===== src/rtl/reminder_scheduler.sv =====
// rtl/reminder_scheduler.sv - drink reminder timer with BCD mm:ss, alert, snooze and missed count
module reminder_scheduler #(
  parameter int TICK_DIV   = 50000000,
  parameter int SNOOZE_MIN = 2
) (
  input  logic       clk,
  input  logic       reset,
  input  logic       start,
  input  logic       stop,
  input  logic       ack,
  input  logic       snooze,
  input  logic [3:0] int_min1,
  input  logic [3:0] int_min0,
  output logic [3:0] sec1,
  output logic [3:0] sec0,
  output logic [3:0] min1,
  output logic [3:0] min0,
  output logic       alert,
  output logic [1:0] state,
  output logic [3:0] missed
);

  localparam int PW = (TICK_DIV > 2) ? $clog2(TICK_DIV) : 1;
  localparam logic [PW-1:0] PRESC_MAX = PW'(TICK_DIV - 1);
  localparam logic [3:0] SNOOZE_DIGIT = 4'(SNOOZE_MIN);

  typedef enum logic [1:0] {
    S_IDLE     = 2'd0,
    S_COUNTING = 2'd1,
    S_ALERT    = 2'd2,
    S_SNOOZE   = 2'd3
  } state_t;

  state_t        state_q;
  logic [PW-1:0] presc_q;
  logic [3:0]    sec1_q, sec0_q, min1_q, min0_q;
  logic [3:0]    sec1_d, sec0_d, min1_d, min0_d;
  logic [5:0]    asec_q;
  logic [3:0]    missed_q;
  logic          alert_q;
  logic [3:0]    ilat1_q, ilat0_q;

  logic          tick;
  logic          hit_interval;
  logic          hit_snooze;
  logic          start_ok;
  logic [PW-1:0] presc_next;

  assign tick         = (presc_q == PRESC_MAX);
  assign presc_next   = tick ? '0 : presc_q + PW'(1);
  assign hit_interval = ({min1_d, min0_d, sec1_d, sec0_d} == {ilat1_q, ilat0_q, 8'h00});
  assign hit_snooze   = ({min1_d, min0_d, sec1_d, sec0_d} == {4'd0, SNOOZE_DIGIT, 8'h00});
  assign start_ok     = start && (int_min1 <= 4'd9) && (int_min0 <= 4'd9) &&
                        ({int_min1, int_min0} != 8'h00);

  // BCD mm:ss one second ahead of the current time, wrapping 99:59 to 00:00
  always_comb begin
    sec1_d = sec1_q;
    sec0_d = sec0_q;
    min1_d = min1_q;
    min0_d = min0_q;
    if (sec0_q == 4'd9) begin
      sec0_d = 4'd0;
      if (sec1_q == 4'd5) begin
        sec1_d = 4'd0;
        if (min0_q == 4'd9) begin
          min0_d = 4'd0;
          min1_d = (min1_q == 4'd9) ? 4'd0 : min1_q + 4'd1;
        end else begin
          min0_d = min0_q + 4'd1;
        end
      end else begin
        sec1_d = sec1_q + 4'd1;
      end
    end else begin
      sec0_d = sec0_q + 4'd1;
    end
  end

  // Scheduler FSM: prescaler, elapsed time, alert seconds and missed count
  always_ff @(posedge clk) begin
    if (reset) begin
      state_q  <= S_IDLE;
      presc_q  <= '0;
      {min1_q, min0_q, sec1_q, sec0_q} <= '0;
      asec_q   <= '0;
      missed_q <= '0;
      alert_q  <= 1'b0;
      ilat1_q  <= '0;
      ilat0_q  <= '0;
    end else if (stop) begin
      state_q  <= S_IDLE;
      presc_q  <= '0;
      {min1_q, min0_q, sec1_q, sec0_q} <= '0;
      asec_q   <= '0;
      alert_q  <= 1'b0;
    end else begin
      case (state_q)
        S_IDLE: begin
          presc_q <= '0;
          if (start_ok) begin
            ilat1_q <= int_min1;
            ilat0_q <= int_min0;
            state_q <= S_COUNTING;
          end
        end
        S_COUNTING: begin
          presc_q <= presc_next;
          if (tick) begin
            {min1_q, min0_q, sec1_q, sec0_q} <= {min1_d, min0_d, sec1_d, sec0_d};
            if (hit_interval) begin
              state_q <= S_ALERT;
              alert_q <= 1'b1;
              asec_q  <= '0;
            end
          end
        end
        S_ALERT: begin
          if (ack) begin
            state_q <= S_COUNTING;
            presc_q <= '0;
            {min1_q, min0_q, sec1_q, sec0_q} <= '0;
            asec_q  <= '0;
            alert_q <= 1'b0;
          end else if (snooze) begin
            state_q <= S_SNOOZE;
            presc_q <= '0;
            {min1_q, min0_q, sec1_q, sec0_q} <= '0;
            asec_q  <= '0;
            alert_q <= 1'b0;
          end else begin
            // Time stays frozen; the prescaler measures how long the alert is ignored
            presc_q <= presc_next;
            if (tick) begin
              if (asec_q == 6'd59) begin
                if (missed_q != 4'hF) missed_q <= missed_q + 4'd1;
                state_q <= S_COUNTING;
                {min1_q, min0_q, sec1_q, sec0_q} <= '0;
                asec_q  <= '0;
                alert_q <= 1'b0;
              end else begin
                asec_q <= asec_q + 6'd1;
              end
            end
          end
        end
        S_SNOOZE: begin
          if (ack) begin
            state_q <= S_COUNTING;
            presc_q <= '0;
            {min1_q, min0_q, sec1_q, sec0_q} <= '0;
          end else begin
            presc_q <= presc_next;
            if (tick) begin
              {min1_q, min0_q, sec1_q, sec0_q} <= {min1_d, min0_d, sec1_d, sec0_d};
              if (hit_snooze) begin
                state_q <= S_ALERT;
                alert_q <= 1'b1;
                asec_q  <= '0;
              end
            end
          end
        end
        default: state_q <= S_IDLE;
      endcase
    end
  end

  assign state  = state_q;
  assign alert  = alert_q;
  assign missed = missed_q;
  assign sec1   = sec1_q;
  assign sec0   = sec0_q;
  assign min1   = min1_q;
  assign min0   = min0_q;

endmodule

===== config.mk =====
export PLATFORM = ihp-sg13g2
export DESIGN_NAME = reminder_scheduler
export DESIGN_NICKNAME = d
export VERILOG_FILES = /design/src/rtl/reminder_scheduler.sv
export SDC_FILE = /design/constraint.sdc
export NUM_CORES = 1
export LEC_CHECK = 0
export BUFFER_PORTS_ARGS = -buffer_cell sg13g2_buf_2
export CORE_MARGIN = 20
export CORE_UTILIZATION = 60
export CTS_BUF_LIST = sg13g2_buf_4 sg13g2_buf_8 sg13g2_buf_16
export DETAILED_ROUTE_END_ITERATION = 16
export PLACE_DENSITY = 0.78
export SLEW_MARGIN = 15
export SYNTH_ARGS = -nofsm -noshare
export SYNTH_HDL_FRONTEND = slang
export SYNTH_SLANG_ARGS = --single-unit

===== constraint.sdc =====
create_clock -name clk -period 2.1 [get_ports clk]
set_input_delay 0.315 -clock clk [delete_from_list [all_inputs] [get_ports clk]]
set_output_delay 0.315 -clock clk [all_outputs]
set_load 0.03 [all_outputs]

Word level (Yosys, flattened, before mapping)
Cells that the tools add are included.
W data, S select, Z words.
- register bits after elaboration: 63
- bits of input ports: 14
- output and inout port bits: 23
- $add $sub $neg: 7
- $lt $le $gt $ge: 2
- equal/unequal tests: 22
- mux-type cells: 62
- bitwise operators: 3
- reduce and logical (&&, ||, !) cells: 13
- operator list (kind ; count):
    $mux W26 ; 4
    $pmux W26 S4 ; 1
    $mux W4 ; 22
    $mux W6 ; 9
    $pmux W4 S3 ; 4
    $add A26 B1 Y26 const B ; 1
    $eq A26 B26 Y1 const B ; 1
    $reduce_and A7 Y1 ; 3
    $add A4 B1 Y4 const B ; 5
    $mux W2 ; 10
    $pmux W6 S3 ; 1
    $eq A16 B10 Y1 const B ; 1
    $eq A16 B16 Y1 ; 1
    $eq A4 B4 Y1 const B ; 3
    $ne A2 B2 Y1 const B ; 6
    $ne A4 B4 Y1 const B ; 3
    $mux W1 ; 9
    $le A4 B4 Y1 const B ; 2
    $pmux W2 S4 ; 1
    $reduce_and A8 Y1 ; 1
    $reduce_bool A8 Y1 ; 1
    $add A6 B1 Y6 const B ; 1
    $eq A6 B6 Y1 const B ; 1
    $ne A3 B3 Y1 const B ; 2
    10 further kinds ; 16

Logic depth before layout (Yosys ltp)
- word-level depth: 10
- mapped depth: 11
- depth with buffers taken out: 8

Worst setup path after synthesis
OpenSTA, ideal clock, no wires.
- path type: reg2reg
- from: register sec0_q[1], in the netlist sec0[1]
- to: register asec_q[2]
- library setup time: 0.124 ns
- arrival time: 1.547 ns
- setup slack: 0.429 ns
- stages on the path, launching flop included: 12
- path buffers: 3
- path through: dfrbpq_1 buf_2 nor2_1 nand4_1 buf_4 nor3_1 xnor2_1 and4_1 nand4_1 buf_4 a221oi_1 o21ai_1
- cells in the longest elaborated chain, start to end: 5
- elaborated cells on any way between the ends: 11
- those cells by class: add/sub: 1; eq/ne: 5; mux: 4; reduce/logical: 1
- ends and longest elaborated chain (item ; RTL line ; text):
    start: declaration ; 36 ; logic [3:0] sec1_q, sec0_q, min1_q, min0_q;
    start signal: assignment ; 110 ; {min1_q, min0_q, sec1_q, sec0_q} <= {min1_d, min0_d, sec1_d, sec0_d};
    start signal: assignment ; 155 ; {min1_q, min0_q, sec1_q, sec0_q} <= {min1_d, min0_d, sec1_d, sec0_d};
    $add A4 B1 Y4 / $eq A4 B4 Y1 (equally long branches) ; 76, 62 ;
    $mux W4 ; 62 ; if (sec0_q == 4'd9) begin
    $eq A16 B10 Y1 / $eq A16 B16 Y1 (equally long branches) ; 52, 51 ;
    $ne A2 B2 Y1 (no line) ; -- ;
    $reduce_and A7 Y1 (no line) (*) ; -- ;
    end signal: assignment ; 142 ; asec_q <= asec_q + 6'd1;
    end: declaration ; 38 ; logic [5:0] asec_q;
Every way passes the cells marked *; elsewhere a longest branch is shown, timed or not.
A chain may end at the register's enable or synchronous reset.

Final worst setup path
- from: register presc_q[20]
- to: register asec_q[3]
- cells in the longest elaborated chain, start to end: 3
- elaborated cells on any way between the ends: 5
- those cells by class: eq/ne: 4; reduce/logical: 1
- ends and longest elaborated chain (item ; RTL line ; text):
    start: declaration ; 35 ; logic [PW-1:0] presc_q;
    start signal: assignment ; 108 ; presc_q <= presc_next;
    start signal: assignment ; 133 ; presc_q <= presc_next;
    start signal: assignment ; 153 ; presc_q <= presc_next;
    $eq A26 B26 Y1 (*) ; 49 ; assign tick = (presc_q == PRESC_MAX);
    $ne A4 B4 Y1 (no line) / $ne A2 B2 Y1 (equally long branches) ; -- ;
    $reduce_and A7 Y1 (no line) (*) ; -- ;
Marked as above.

==> results by stage <==
Yosys:
- In this run the mean area of a mapped cell was 14.9 um^2.
- The fraction of the yosys area taken by sequential cells is 42.0%.
- The unique cell type count in the Yosys netlist is 36.
- Ranked by instance count, the synthesized netlist is headed by dfrbpq_1 (63), nor2_1 (54), nand2_1 (34).
- The mapped netlist covers 7350 um^2.
- In the synthesized netlist the dominant register cell turns out to be dfrbpq_1.
- The library cell with the highest instance count after synthesis is dfrbpq_1.
- The top cell type by area accounts for 42.0% of the synthesized area.
- The largest total area in the synthesized netlist belongs to dfrbpq_1.
- The yosys synthesis warning count is 1.
- In the post-synthesis netlist, the biggest area contributors are dfrbpq_1 (42%), nor2_1 (5.3%), xor2_1 (3.9%).
- Synthesis produced a netlist whose cell count is 494.
- The number of register bits inferred by synthesis is 63.

Floorplanning:
- The horizontal extent of the die is 151 um.
- The row count is 28.
- 37 I/O pins were placed.
- The initial cell density of the core is 62.9%.
- The well tap count is 0.
- The floorplan step defined a die boundary enclosing 22700 um^2.
- The die is 151 um tall.
- The area of the core is 11700 um^2.

Setup path:
- The delay of the slowest cell on the worst path is 0.27 ns.
- The cell occurring most often along the worst timing path is nand4_1.
- The worst setup path startpoint is presc_q[20]$_SDFF_PP0_.
- The type of the worst setup path is flop to flop.
- The signal on the critical path passes through nand4_1 > nor4_2 > nand4_1 > a221oi_1 > and4_1 > nand4_1 > buf_1 > a221oi_1 > o21ai_1.
- Of all nets on the critical path, the largest fanout is 7.
- The type of element launching the critical path is a flop.
- Data on the critical path is required at its endpoint by 2.43 ns.
- The slowest stage cell on the critical path is nand4_1.
- The startpoint of the worst register-to-register path is presc_q[20]$_SDFF_PP0_.
- The data arrival time at the worst-slack endpoint is 2.24 ns.
- The endpoint kind of the worst setup timing path is a flop.
- The number of buffers and inverters on the critical path is 1.
- The top cell family by delay on the critical path is simple AND/OR/NAND/NOR gates.

Drt:
- The detailed router placed 3870 vias in this run.
- The post-route antenna net violation count is 0.
- The routed design has 13900 um of wire.
- For this run, design rule violations remaining after detail routing come to 0.
- The average routed wire per standard cell is 22.7 um.
- The via density per instance is 6.32.
- The violation count after the first detailed-route iteration is 292.
- The detailed-router iteration count before antenna repair is 5.

Clock network:
- The number of buffers added for setup after CTS is 0.
- The number of levels the H-tree was split into is 4.
- Once the clock tree was built, the resizer swapped 0 gates to a different size.
- The clock sink count is 63.
- In this run the clock root is driven by a buf_4.
- The clock tree from TritonCTS is done.
- The clock reaches the later pin of the worst-skew pair after 0.46 ns.
- In this run the deepest clock path goes through 2 buffers.
- For this design, the CTS-stage hold fixing added 0 buffers.
- The number of clock buffers inserted by TritonCTS is 17.
- Clock-pin slew was measured on the worst setup and hold paths at 0.03 ns.

Finish:
- The final core area utilization is 75.5%.
- The net count of the finished layout is 627.
- The count of placed standard cells in the final layout, fillers left out is 612.
- Of the cells placed in the final design, the portion with a size suffix greater than 1 is 10.5%.
- The antenna diode instance count is 0.
- Compared with the post-synthesis result, the final layout area differs by 20.1%.

Place:
- The congestion estimate from routability-driven global placement came to 0.458.
- The final HPWL from detailed placement is 10400 um.
- Before CTS, the worst setup slack after placement is 0.258 ns.
- In this run, placement finished with an instance count of 594.
- The count of buffers from port buffering is 36.

Timing:
- The number of pins exceeding their max-slew limit in the final report is 0.
- In the final timing run, aggregate negative setup slack is 0 ns.
- The max-fanout violation count is 1.
- The number of hold violations in the final report is 0.
- For the final database, setup skew stands at 0.00783 ns.
- The headroom to the max-slew limit is 86.2%.
- After layout, the worst path uses 91.1% of the clock period.
- The minimum clock period after layout is 1.91 ns.
- The actual slew at the worst max-slew pin is 0.345 ns.
- The timing-limited maximum frequency is 0.522 GHz.
- Setup repair after global routing left no endpoint under its margin.
- Setup violations remaining at the end of the flow were counted as 0.
- The worst path meets setup with 0.186 ns of slack.

Pwr:
- In this run the static leakage power is 234 nW.
- The highest ir drop seen on vdd is 5870 uV.
- The total design power is 3.29 mW.
- For this design the ratio of total power to cell area is 373 nW/um^2.

Hold path:
- The start point of the worst hold path is reset.
- The worst hold path class is input pin to flop.

Global routing:
- For this run the aggregate overflow at the end of global routing stands at 0.
- In the global route stage, overall resource usage came out at 8.74%.
- The number of antenna violations at the first check in global routing came to 0.
- The via count of the first global-routing pass is 3722.
- The Metal3 demand-to-capacity share in global routing is 11.7%.
- Entering global routing, the biggest net connects 17 pins.
- In the global route stage, Metal4 resource usage came out at 0.0413%.
- The busiest layer in global routing is Metal2.
- Global routing used 24.8% of the available Metal2 tracks.
- The first global-routing pass estimated 22600 um of wire.

Run:
- The number of max-capacitance violations reported is 0.

Outcome:
- The checks that failed: max-fanout violations.
- The flow ran to the end, but the final reports show violations.
## final timing paths
path	slack [ns]	depth (start not counted)	endpoint
hold reg to reg	0.31	2	missed[3]$_SDFFE_PP0P_
setup / recovery	0.19	9	asec_q[3]$_SDFFE_PP0P_
setup reg to reg	0.19	9	asec_q[3]$_SDFFE_PP0P_
hold / removal	0.03	2	missed[3]$_SDFFE_PP0P_
## sequential cells by signal, indices dropped and copies added (netlist names)
register	count
sec1	4
min0	4
state	2
asec_q	6
presc_q	26
ilat0_q	4
missed	4
sec0	4
ilat1_q	4
min1	4
alert	1
## power breakdown
part / switching [mW] / total (mW) / internal [mW]
clock network: 0.424 / 1.59 / 1.16
registers: 0.00565 / 1.64 / 1.63
logic: 0.0445 / 0.0719 / 0.0273
## logic make-up (layout without fill, tap and decap cells)
group / count (synthesis) / in the layout / synth area share, %
and+or+nand+nor: 267 / 267 / 33.8
buffers and inverters: 52 / 108 / 5.68
other: 1 / 63 / 0.0987
AOI/OAI and AO/OA: 63 / 63 / 8.56
DFF: 63 / 63 / 42.0
muxes: 9 / 9 / 2.22
xor gates and xnor gates: 39 / 39 / 7.70
## layer usage
metal	wire, um	vias to the layer above
Metal5	34	-
Metal4	874	4
Metal3	5220	174
Metal2	7750	1756
Metal1	-	1936
## cell type report
cell class / count / area [um^2]
fillers: 492 / 2860
inverters: 20 / 109
clock inverters: 1 / 5.44
repair buffers: 70 / 588
multi-input cells: 378 / 3840
clock buffers: 17 / 740
flip-flops and latches: 63 / 3090
tie cells: 63 / 457
## cell usage in the layout (no fill, tap or decap), types with 4 or more instances in the layout
| master | count |
|---|---|
| nor2_1 | 54 |
| and4_1 | 4 |
| dfrbpq_1 | 63 |
| nand3b_1 | 4 |
| a21oi_1 | 26 |
| nand4_1 | 25 |
| nor4_1 | 11 |
| inv_1 | 21 |
| nand3_1 | 26 |
| tiehi | 63 |
| xor2_1 | 20 |
| and3_1 | 9 |
| a221oi_1 | 8 |
| buf_1 | 32 |
| or3_1 | 4 |
| buf_2 | 36 |
| o21ai_1 | 24 |
| buf_16 | 16 |
| nor2b_1 | 26 |
| or4_1 | 5 |
| and2_1 | 8 |
| mux2_1 | 9 |
| nand2_1 | 34 |
| nand2b_1 | 21 |
| xnor2_1 | 19 |
| or2_1 | 4 |
| nor3_1 | 24 |
## per-stage QoR
stage | cell area (um^2) | hold WS, ns
4_1_cts | 8830 | 0.0216
2_1_floorplan | 7800 | 0.283
5_1_grt | 8830 | 0.0212
3_5_place_dp | 8080 | 0.299
3_3_place_gp | 8080 | 0.291
6_report | 8830 | 0.0287
No activity file was read; power rests on OpenSTA's default activity.
